`config.mk`:
```
export PLATFORM = asap7
export DESIGN_NAME = mem_arbiter_flat
export DESIGN_NICKNAME = d
export VERILOG_FILES = /design/src/rtl/mem_arbiter_if.sv /design/src/rtl/mem_arbiter.sv /design/src/flat_wrapper.sv
export SDC_FILE = /design/constraint.sdc
export NUM_CORES = 1
export LEC_CHECK = 0
export BUFFER_PORTS_ARGS = -buffer_cell BUFx2_ASAP7_75t_R
export CAP_MARGIN = 20
export CORE_MARGIN = 0.5
export CORE_UTILIZATION = 35
export CORNER = TC
export CTS_CLUSTER_SIZE = 16
export DETAILED_ROUTE_END_ITERATION = 8
export MAX_ROUTING_LAYER = M5
export PLACE_DENSITY_LB_ADDON = 0.2
export SYNTH_ARGS = -nofsm -noshare
export SYNTH_HDL_FRONTEND = slang
export SYNTH_SLANG_ARGS = --single-unit
```
`constraint.sdc`:
```
# times in ps, capacitances in fF
create_clock -name clk -period 249 [get_ports clk]
set_clock_uncertainty 15 [all_clocks]
set_input_delay 12.45 -clock clk [delete_from_list [all_inputs] [get_ports clk]]
set_output_delay 12.45 -clock clk [all_outputs]
set_load 2 [all_outputs]
```
`src/rtl/mem_arbiter_if.sv`:
```
// Bus bundle for mem_arbiter: fetch port, data port and shared memory port.
// slave is the arbiter's view; master is the environment (requesters + memory).
interface mem_arbiter_if #(
    parameter int unsigned AW = 32,
    parameter int unsigned DW = 32
);
    // Fetch requester (read only)
    logic          if_req;
    logic [AW-1:0] if_addr;
    logic          if_gnt;
    logic          if_rvalid;
    logic [DW-1:0] if_rdata;

    // Data requester (loads and stores)
    logic          d_req;
    logic          d_we;
    logic [AW-1:0] d_addr;
    logic [DW-1:0] d_wdata;
    logic          d_gnt;
    logic          d_rvalid;
    logic [DW-1:0] d_rdata;

    // Shared single-port memory
    logic          mem_en;
    logic          mem_we;
    logic [AW-1:0] mem_addr;
    logic [DW-1:0] mem_wdata;
    logic [DW-1:0] mem_rdata;

    modport slave (
        input  if_req, if_addr, d_req, d_we, d_addr, d_wdata, mem_rdata,
        output if_gnt, if_rvalid, if_rdata, d_gnt, d_rvalid, d_rdata,
        output mem_en, mem_we, mem_addr, mem_wdata
    );

    modport master (
        output if_req, if_addr, d_req, d_we, d_addr, d_wdata, mem_rdata,
        input  if_gnt, if_rvalid, if_rdata, d_gnt, d_rvalid, d_rdata,
        input  mem_en, mem_we, mem_addr, mem_wdata
    );
endinterface

```
`src/rtl/mem_arbiter.sv`:
```
// Two-requester arbiter (fetch + data) in front of one single-port memory.
// Grants are combinational; read data is routed back through an owner-tag
// pipeline MEM_LAT deep, so responses return in issue order.
// Optional feature: define MEM_ARB_RR_EN for round-robin contention handling;
// otherwise data always beats fetch.
module mem_arbiter #(
    parameter int unsigned AW      = 32,
    parameter int unsigned DW      = 32,
    parameter int unsigned MEM_LAT = 1   // legal 1..4
) (
    input logic        clk,
    input logic        reset,  // synchronous, active low
    mem_arbiter_if.slave bus
);

    typedef enum logic [1:0] {
        TagNone = 2'd0,
        TagIf   = 2'd1,
        TagD    = 2'd2
    } tag_e;

    logic gnt_if;
    logic gnt_d;
    tag_e push_tag;
    tag_e tag_q [MEM_LAT];
    tag_e tag_out;

`ifdef MEM_ARB_RR_EN
    logic prio_d_q;  // 1: data wins next contention, 0: fetch wins
`endif

    // Grant decision; everything is held off while reset is asserted
    always_comb begin
        gnt_if = 1'b0;
        gnt_d  = 1'b0;
        if (reset) begin
`ifdef MEM_ARB_RR_EN
            if (bus.d_req && bus.if_req) begin
                gnt_d  = prio_d_q;
                gnt_if = ~prio_d_q;
            end else begin
                gnt_d  = bus.d_req;
                gnt_if = bus.if_req;
            end
`else
            gnt_d  = bus.d_req;
            gnt_if = bus.if_req & ~bus.d_req;
`endif
        end
    end

    // Memory strobe and payload mux; payload is zero when nobody is granted
    always_comb begin
        bus.if_gnt    = gnt_if;
        bus.d_gnt     = gnt_d;
        bus.mem_en    = gnt_if | gnt_d;
        bus.mem_we    = gnt_d & bus.d_we;
        bus.mem_addr  = '0;
        bus.mem_wdata = '0;
        if (gnt_d) begin
            bus.mem_addr  = bus.d_addr;
            bus.mem_wdata = bus.d_wdata;
        end else if (gnt_if) begin
            bus.mem_addr  = bus.if_addr;
        end
    end

    // Tag pushed this cycle: owner of a read, NONE for a store or idle cycle
    always_comb begin
        push_tag = TagNone;
        if (gnt_d && !bus.d_we) begin
            push_tag = TagD;
        end else if (gnt_if) begin
            push_tag = TagIf;
        end
    end

    // Owner-tag shift register; reset discards anything in flight
    always_ff @(posedge clk) begin
        if (!reset) begin
            for (int i = 0; i < MEM_LAT; i++) begin
                tag_q[i] <= TagNone;
            end
        end else begin
            tag_q[0] <= push_tag;
            for (int i = 1; i < MEM_LAT; i++) begin
                tag_q[i] <= tag_q[i-1];
            end
        end
    end

    assign tag_out = tag_q[MEM_LAT-1];

    // Response steering; forced quiet while reset is asserted
    always_comb begin
        bus.if_rvalid = reset && (tag_out == TagIf);
        bus.d_rvalid  = reset && (tag_out == TagD);
        bus.if_rdata  = bus.if_rvalid ? bus.mem_rdata : '0;
        bus.d_rdata   = bus.d_rvalid  ? bus.mem_rdata : '0;
    end

`ifdef MEM_ARB_RR_EN
    // After a contended grant the loser gets priority; lone requests leave it alone
    always_ff @(posedge clk) begin
        if (!reset) begin
            prio_d_q <= 1'b1;
        end else if (bus.d_req && bus.if_req) begin
            prio_d_q <= gnt_if;
        end
    end
`endif

endmodule

```
`src/flat_wrapper.sv`:
```
// flat-port wrapper written by rule: the top's interface ports become plain ports
module mem_arbiter_flat 
#(
    parameter int unsigned AW      = 32,
    parameter int unsigned DW      = 32,
    parameter int unsigned MEM_LAT = 1                
)
  (clk, reset, bus_if_req, bus_if_addr, bus_d_req, bus_d_we, bus_d_addr, bus_d_wdata, bus_mem_rdata, bus_if_gnt, bus_if_rvalid, bus_if_rdata, bus_d_gnt, bus_d_rvalid, bus_d_rdata, bus_mem_en, bus_mem_we, bus_mem_addr, bus_mem_wdata);
  mem_arbiter_if #(.AW(AW), .DW(DW)) bus_i ();
  input logic clk;
  input logic reset;
  input wire logic [$bits(bus_i.if_req)-1:0] bus_if_req;
  input wire logic [$bits(bus_i.if_addr)-1:0] bus_if_addr;
  input wire logic [$bits(bus_i.d_req)-1:0] bus_d_req;
  input wire logic [$bits(bus_i.d_we)-1:0] bus_d_we;
  input wire logic [$bits(bus_i.d_addr)-1:0] bus_d_addr;
  input wire logic [$bits(bus_i.d_wdata)-1:0] bus_d_wdata;
  input wire logic [$bits(bus_i.mem_rdata)-1:0] bus_mem_rdata;
  output wire logic [$bits(bus_i.if_gnt)-1:0] bus_if_gnt;
  output wire logic [$bits(bus_i.if_rvalid)-1:0] bus_if_rvalid;
  output wire logic [$bits(bus_i.if_rdata)-1:0] bus_if_rdata;
  output wire logic [$bits(bus_i.d_gnt)-1:0] bus_d_gnt;
  output wire logic [$bits(bus_i.d_rvalid)-1:0] bus_d_rvalid;
  output wire logic [$bits(bus_i.d_rdata)-1:0] bus_d_rdata;
  output wire logic [$bits(bus_i.mem_en)-1:0] bus_mem_en;
  output wire logic [$bits(bus_i.mem_we)-1:0] bus_mem_we;
  output wire logic [$bits(bus_i.mem_addr)-1:0] bus_mem_addr;
  output wire logic [$bits(bus_i.mem_wdata)-1:0] bus_mem_wdata;
  assign bus_i.if_req = bus_if_req;
  assign bus_i.if_addr = bus_if_addr;
  assign bus_i.d_req = bus_d_req;
  assign bus_i.d_we = bus_d_we;
  assign bus_i.d_addr = bus_d_addr;
  assign bus_i.d_wdata = bus_d_wdata;
  assign bus_i.mem_rdata = bus_mem_rdata;
  assign bus_if_gnt = bus_i.if_gnt;
  assign bus_if_rvalid = bus_i.if_rvalid;
  assign bus_if_rdata = bus_i.if_rdata;
  assign bus_d_gnt = bus_i.d_gnt;
  assign bus_d_rvalid = bus_i.d_rvalid;
  assign bus_d_rdata = bus_i.d_rdata;
  assign bus_mem_en = bus_i.mem_en;
  assign bus_mem_we = bus_i.mem_we;
  assign bus_mem_addr = bus_i.mem_addr;
  assign bus_mem_wdata = bus_i.mem_wdata;
  mem_arbiter #(.AW(AW), .DW(DW), .MEM_LAT(MEM_LAT)) u_core (.clk(clk), .reset(reset), .bus(bus_i));
endmodule
```
==> impl_metrics.json, run 1 <==
{
  "status": "finished clean",
  "drt-total-wl_um": 910,
  "maxSlewViolCount": 0,
  "cts_buffers": 3,
  "hold_viol": 0,
  "die_w_um": 9.014,
  "hp-start": "bus_d_we",
  "worstSetupPathType": "reg2out",
  "wl_per_cell_um": 1.770,
  "period_needed_ps": 243.6,
  "postCtsSetupBuffers": 0,
  "hold_class": "in2reg",
  "synth_cell_types": 16,
  "critPathSlowestCell": "DFFHQNx1",
  "syn-num-nets": 352,
  "antenna_cells": 0,
  "synthCells": 219,
  "clock-root-buffer": "BUFx2",
  "setup_tns_ps": 0,
  "syn_avg_cell_area_um2": 0.1027,
  "cpPeakStageDelay_ps": 54,
  "rsz0062_at_grt": "yes",
  "wl_m3_um": 352,
  "netlist_area_um2": 22.48,
  "cts_tree": "built",
  "p_leak_uw": 0.04132,
  "drtIter0Drc": 90,
  "power_density_mw_per_mm2": 3900,
  "dr.pass1.iters": 4,
  "place_congestion": 0.6498,
  "ys_seq_area_frac": 0.02594,
  "dieArea_um2": 81.25,
  "area_growth_pct": 81.26,
  "grt_pass1_wl_um": 1371,
  "hold-worst-slack_ps": 9.437,
  "wl_m2_um": 282,
  "vias": 3447,
  "route.m4.wl_um": 160,
  "critPathArrivalTime_ps": 216,
  "max_freq_mhz": 4105,
  "largest_register_ffs": 2,
  "via_per_inst": 6.706,
  "rows": 29,
  "grt_overflow": 0,
  "core_um2": 62.15,
  "critPathCaptureType": "output pin",
  "startpoint": "u_core.tag_q[0][1]",
  "grt_usage": 0.1660,
  "relSlewSlack": 0.6526,
  "max-vdd-ir-drop_mv": 1.210,
  "hpwl_um": 720.5,
  "ys_seq_elements": 2,
  "cts_buffer_depth": 2,
  "clock-sinks": 2,
  "grt_pass1_vias": 3255,
  "route.detailed.drc": 0,
  "grt_max_degree": 78,
  "crit_path_start_kind": "flop",
  "cts.repair.resized": 0,
  "drtAntennaViolNets": 0,
  "synth_warnings": 1,
  "cts_max_level": 1,
  "layout.nets": 591,
  "cp_max_fo": 33,
  "die_y_um": 9.014,
  "top_register": "u_core.tag_q",
  "path_clk_slew_ps": 7,
  "cp.required_ps": 222,
  "cap_violations": 0,
  "initial_utilization": 0.3617,
  "period_share": 0.9784,
  "tightest_slew_ps": 111.2,
  "io_pins": 267,
  "reg.largest.list": "u_core.tag_q x2",
  "numPortBuffers": 266,
  "cp_cell_sequence": "INVx2, AND4x1, BUFx2",
  "finalSetupViolations": 0,
  "layout-drive-gt1-share": 0.7478,
  "fin_util": 0.6556
}
==> layout by cell type (no fill, tap or decap), drive strengths merged <==
cell type and n:
AO31 3, BUF 278, AND3 38, AO32 29, OA21 1, INV 4
AND4 64, DFFHQN 2, AND2 37
==> Yosys cell counts <==
master,instances,area (um2)
AND3x1,38,3.324
AND2x4,1,0.1458
INVx3,1,0.07290
INVx1,2,0.08748
AO32x1,29,3.383
BUFx3,14,1.225
AND4x1,44,4.491
BUFx6f,4,0.5832
AO31x2,3,0.6998
DFFHQNx1,2,0.5832
BUFx2,20,1.458
BUFx12f,3,0.7873
OA21x2,1,0.1021
AND4x2,20,2.333
AND2x2,36,3.149
INVx2,1,0.05832
==> report_power, final <==
group | switching [uW] | internal, uW
combinational | 61.3 | 70.2
sequential | 0.318 | 10.0
clock | 5.02 | 12.0
==> final cells by class <==
cell class | count | area (um2)
well taps | 58 | 1.691
fillers | 387 | 21.40
inverters | 4 | 0.2187
repair buffers | 275 | 20.41
clock buffers | 3 | 0.2187
multi-input cells | 172 | 17.63
flip-flops and latches | 2 | 0.5832
==> timing repair <==
action                                  CTS  global route
hold buffers                              1             0
hold endpoints to repair                  1             0
endpoints found under the setup margin    0             1
==> metal layers <==
layer,vias up,part of all wire,GRT usage
M4,150,0.18,0.06531
M2,1593,0.31,0.2773
M1,1346,-,-
M5,0,0.13,0.09309
M7,-,0,-
M3,358,0.39,0.2028
M6,0,0,-
==> metrics by stage <==
step / setup WS [ps] / instance area, um2 / total power [uW] / cells
final: 5.388 / 40.75 / 158.9 / 514
after global routing: -1.357 / 40.75 / 165.8 / 514
after detailed placement: 44.63 / 40.46 / 141.4 / 510
after CTS: 8.345 / 40.75 / 159.5 / 514
after floorplan: 62.93 / 22.48 / 86.95 / 219
after global placement: 47.62 / 40.46 / 140.5 / 510
==> worst max-delay path, delay by kind of cell, from the launching register on <==
kind	cells	cell delay (ps)
and+or+nand+nor	1	46
DFF	1	54
buffers and inverters	2	75
==> final timing paths <==
path	end	slack [ps]	cells after the start
worst max-delay path	bus_d_rdata[3]	5	3
worst min-delay path	u_core.tag_q[0][1]	9	4
==> cell families after synthesis <==
family                 Yosys count  share of synthesized area
AOI/OAI and AO/OA               33                     0.1861
buffers and inverters           45                     0.1900
DFF                              2                    0.02594
and+or+nand+nor                139                     0.5979
Note: power is estimated with default switching activity, not from simulation.
==> run 2: changes to the inputs <==
- ABC_AREA: default -> 1
- CORE_UTILIZATION: 35 -> 37
==> impl_metrics.json, run 2 <==
{
  "cts_buffers": 3,
  "period_share": 0.9437,
  "synth_warnings": 1,
  "placed_cell_area_um2": 44.32,
  "grt_pass1_wl_um": 1453,
  "dp_worst_setup_slack_ps": 43.53,
  "grt_overflow": 0,
  "yosysTopAreaCell": "NAND3x1",
  "drtAntennaViolNets": 0,
  "ys_top_cells_by_area": "NAND3x1 20%, AND4x1 20%, OAI21x1 14%",
  "path_delay_family": "buffers and inverters",
  "cp_cell_sequence": "BUFx3, AND4x2, BUFx2",
  "synth_commonest_cells": "50 x AND4x1, 37 x INVx1, 36 x AND3x1",
  "wl_per_cell_um": 1.686,
  "crit_path_start_kind": "flop",
  "ys.flop_type": "DFFHQNx1",
  "layout_commonest_cell": "BUFx2",
  "place_congestion": 0.6733,
  "use_m3": 0.2120,
  "rsz0062_at_grt": "no",
  "dr.pass1.iters": 6,
  "route.detailed.drc": 0,
  "cts_buffer_depth": 2,
  "dieArea_um2": 87.57,
  "clock-root-buffer": "BUFx2",
  "fin_util": 0.6623,
  "worstSetupPathType": "reg2out",
  "antenna_cells": 0,
  "max-vdd-ir-drop_mv": 1.534,
  "yosysTopAreaCellShare": 0.1985,
  "numPortBuffers": 266,
  "drt-total-wl_um": 929,
  "place_inst": 547,
  "cts_max_level": 1,
  "largest_register_ffs": 2,
  "layout.nets": 626,
  "use_m2": 0.2604,
  "fin_ws_ps": 14.02,
  "tightest_slew_ps": 91.60,
  "die_y_um": 9.358,
  "critPathCaptureType": "output pin",
  "netlist_area_um2": 25.85,
  "cts.repair.resized": 0,
  "vias": 3517,
  "syn-num-nets": 378,
  "area_growth_pct": 72.59,
  "path_clk_slew_ps": 7,
  "cts_tree": "built",
  "timing.critical_path.buf_inv": 2,
  "grt_busiest_layer": "M2",
  "grt_max_degree": 37,
  "rows": 30,
  "core_um2": 67.36,
  "clock-sinks": 2,
  "grt_pass1_vias": 3451,
  "max_freq_mhz": 4256,
  "critPathSlowestCell": "DFFHQNx1",
  "hold_viol": 0,
  "hold_class": "in2reg",
  "synth_most_common_cell": "AND4x1",
  "cpPeakStageDelay_ps": 52,
  "hp-start": "bus_d_we",
  "final_cell_mix": "269 x BUFx2, 50 x AND4x1, 37 x INVx1",
  "fillCellCount": 423,
  "grt_usage": 0.1604,
  "cap_violations": 0,
  "synthCells": 245,
  "maxSlewViolCount": 0,
  "startpoint": "u_core.tag_q[0][0]",
  "drtIter0Drc": 111,
  "io_pins": 267,
  "reg.largest.list": "u_core.tag_q x2",
  "critPathArrivalTime_ps": 208,
  "p_leak_uw": 0.04360,
  "setup_tns_ps": 0,
  "syn_avg_cell_area_um2": 0.1055,
  "hpwl_um": 769.1,
  "cp_max_fo": 33,
  "initial_utilization": 0.3838,
  "grt_util_m4": 0.05777,
  "relSlewSlack": 0.7137,
  "finalSetupViolations": 0,
  "layout-drive-gt1-share": 0.6130,
  "power_density_mw_per_mm2": 3772,
  "status": "finished clean",
  "top_register": "u_core.tag_q",
  "ys_async_sr_fraction": 0,
  "ys_seq_area_frac": 0.02256,
  "cp.required_ps": 222,
  "layout.cells.non_filler": 551,
  "synth_cell_types": 16,
  "ys_seq_elements": 2,
  "die_w_um": 9.358,
  "via_per_inst": 6.383,
  "final_area_um2": 44.61,
  "period_needed_ps": 235.0
}
[run 2: cell count changes after synthesis, moves of 6 or more]
cell,previous run,this run
OAI21x1,0,32
AND4x1,44,50
BUFx3,14,7
NAND3x1,0,32
BUFx4f,0,7
AO32x1,29,0
AND4x2,20,14
INVx1,2,37
AND2x2,36,1
BUFx2,20,14
[run 2: per-stage QoR]
step / power [uW] / hold slack (ps)
2_1_floorplan: 92.53 / 3.629
3_3_place_gp: 149.7 / 22.03
3_5_place_dp: 151.3 / 23.78
4_1_cts: 169.0 / 4.314
5_1_grt: 175.8 / 4.724
6_report: 168.3 / 4.853
[run 2: cell families (layout without fill, tap and decap cells)]
family,after synthesis,count (layout),share of synthesized area
AOI/OAI and AO/OA,33,33,0.1478
buffers and inverters,76,322,0.2341
DFF,2,2,0.02256
and+or+nand+nor,134,134,0.5956
[run 2: power breakdown]
part	internal (uW)	switching (uW)	total (uW)
registers	10.0	0.198	10.2
clock network	12.0	5.07	17.1
logic	67.1	73.9	141
total	89.1	79.1	168
[run 2: path summary, 6_finish.rpt]
path / end / cells after the start / slack (ps)
worst min-delay path: u_core.tag_q[0][1] / 4 / 5
worst max-delay path: bus_d_rdata[0] / 3 / 14
[run 2: cell type report]
type	instances	area (um2)	area share
multi-input cells	167	19.22	0.4307
clock buffers	3	0.2187	0.004902
flip-flops and latches	2	0.5832	0.01307
well taps	60	1.750	0.03922
inverters	38	1.677	0.03758
repair buffers	281	21.17	0.4745
[run 2: metal layers]
metal / up-vias / wire [um] / part of all wire
M1: 1380 / - / -
M2: 1627 / 311 / 0.33
M3: 365 / 381 / 0.41
M4: 145 / 126 / 0.14
M5: 0 / 109 / 0.12
M6: 0 / 0 / 0
M7: - / 0 / 0
[run 2: what timing repair did]
action                                 4_1_cts  5_1_grt
setup buffers                                0        0
endpoints found under the hold margin        1        0
hold buffers                                 1        0
==> run 3: changes to the inputs <==
- PLACE_DENSITY: default -> 0.88
- PLACE_DENSITY_LB_ADDON: 0.2 -> default
==> impl_metrics.json, run 3 (synthesized netlist as in run 2, its figures left out) <==
{
  "status": "finished clean",
  "p_seq_frac": 0.061,
  "drt-total-wl_um": 943,
  "antenna_cells": 0,
  "tightest_slew_ps": 89.55,
  "die_w_um": 9.358,
  "core_um2": 67.36,
  "postCtsSetupBuffers": 0,
  "grt_overflow": 0,
  "reg.largest.list": "u_core.tag_q x2",
  "maxSlewViolCount": 0,
  "grt_pass1_vias": 3467,
  "largest_register_ffs": 2,
  "fillCellCount": 375,
  "cp_max_fo": 33,
  "route.m4.wl_um": 131,
  "clock_power_share": 0.101,
  "placed_cell_area_um2": 43.89,
  "worstSetupPathType": "reg2out",
  "initial_utilization": 0.3838,
  "final_cell_mix": "269 x BUFx2, 50 x AND4x1, 37 x INVx1",
  "drtAntennaViolNets": 0,
  "cts_buffers": 3,
  "hold_class": "in2reg",
  "dr.pass1.iters": 4,
  "route.detailed.drc": 0,
  "intPower_uw": 87.67,
  "max_freq_mhz": 4190,
  "hpwl_um": 796.9,
  "register_area_um2": 0.5832,
  "cp.required_ps": 222,
  "grt_max_degree": 68,
  "via_per_inst": 6.305,
  "power_switching_uw": 78.86,
  "period_share": 0.9585,
  "io_pins": 267,
  "cts_tree": "built",
  "power_density_mw_per_mm2": 3768,
  "p_leak_uw": 0.04298,
  "wl_m2_um": 292,
  "vias": 3455,
  "layout-drive-gt1-share": 0.6107,
  "drtIter0Drc": 103,
  "area_growth_pct": 71.01,
  "layout_commonest_cell": "BUFx2",
  "cap_violations": 0,
  "cts_max_level": 1,
  "clock-sinks": 2,
  "setup_tns_ps": 0,
  "numPortBuffers": 266,
  "layout.nets": 623,
  "rsz0062_at_grt": "no",
  "relSlewSlack": 0.7202,
  "finalSetupViolations": 0,
  "grt_pass1_wl_um": 1451,
  "grt_usage": 0.1602,
  "final_area_um2": 44.21,
  "wl_per_cell_um": 1.721,
  "hold_viol": 0,
  "max-vdd-ir-drop_mv": 1.039,
  "clock-root-buffer": "BUFx2",
  "top_register": "u_core.tag_q",
  "period_needed_ps": 238.7,
  "critPathArrivalTime_ps": 211,
  "multi_input_area_um2": 19.22,
  "combPwrFrac": 0.837,
  "crit_path_start_kind": "flop",
  "cts_buffer_depth": 2,
  "wl_m3_um": 423,
  "path_clk_slew_ps": 7,
  "critPathCaptureType": "output pin",
  "die_y_um": 9.358,
  "switching_share": 0.4734,
  "place_congestion": 0.6787,
  "dieArea_um2": 87.57,
  "rows": 30
}
==> run 3: repair_timing <==
item | 4_1_cts | 5_1_grt
resized for setup | 0 | 2
hold buffers | 1 | 0
endpoints found under the setup margin | 0 | 15
endpoints found under the hold margin | 1 | 0
==> run 3: per-stage QoR <==
stage	setup WS, ps	std cells	hold WS [ps]	util	total power, uW
finish	10.34	548	5.037	0.6563	166.6
global route	4.456	548	7.168	0.6563	173.2
CTS	5.697	548	4.884	0.6558	166.9
detailed placement	41.29	544	23.19	0.6515	149.3
global placement	41.72	544	22.53	0.6515	147.5
floorplan	57.01	245	3.629	-	92.53
==> run 3: worst paths after layout <==
kind / startpoint / end / slack (ps) / depth (start not counted)
setup / recovery: u_core.tag_q[0][1] / bus_d_rdata[31] / 10 / 4
hold / removal: bus_d_we / u_core.tag_q[0][1] / 5 / 4
==> run 3: worst max-delay path: stages (launching register included) <==
cell and delay [ps]:
DFFHQNx1 51, INVx1 14, BUFx4f 38, AND4x2 46
BUFx2 22
==> run 3: final cells by class <==
cell class                 instances  area share
sequential                         2     0.01319
multi-input combinational        167      0.4347
tap                               60     0.03958
inverter                          38     0.03793
clock buffer                       3    0.004947
timing repair buffer             278      0.4697
==> run 3: routing by layer <==
layer | up-vias | track usage | part of all wire
M2 | 1619 | 0.2355 | 0.31
M7 | - | - | 0
M3 | 331 | 0.2426 | 0.45
M5 | 0 | 0.06363 | 0.10
M1 | 1374 | - | -
M6 | 0 | - | 0
M4 | 131 | 0.06200 | 0.14
==> run 3: power by group through the flow <==
stage               combinational, uW  clock [uW]  sequential (uW)
floorplan                        81.8           0             10.8
global placement                  137           0             10.4
detailed placement                139           0             10.4
CTS                               139        17.1             10.2
global route                      145        18.0             10.3
finish                            139        16.9             10.2
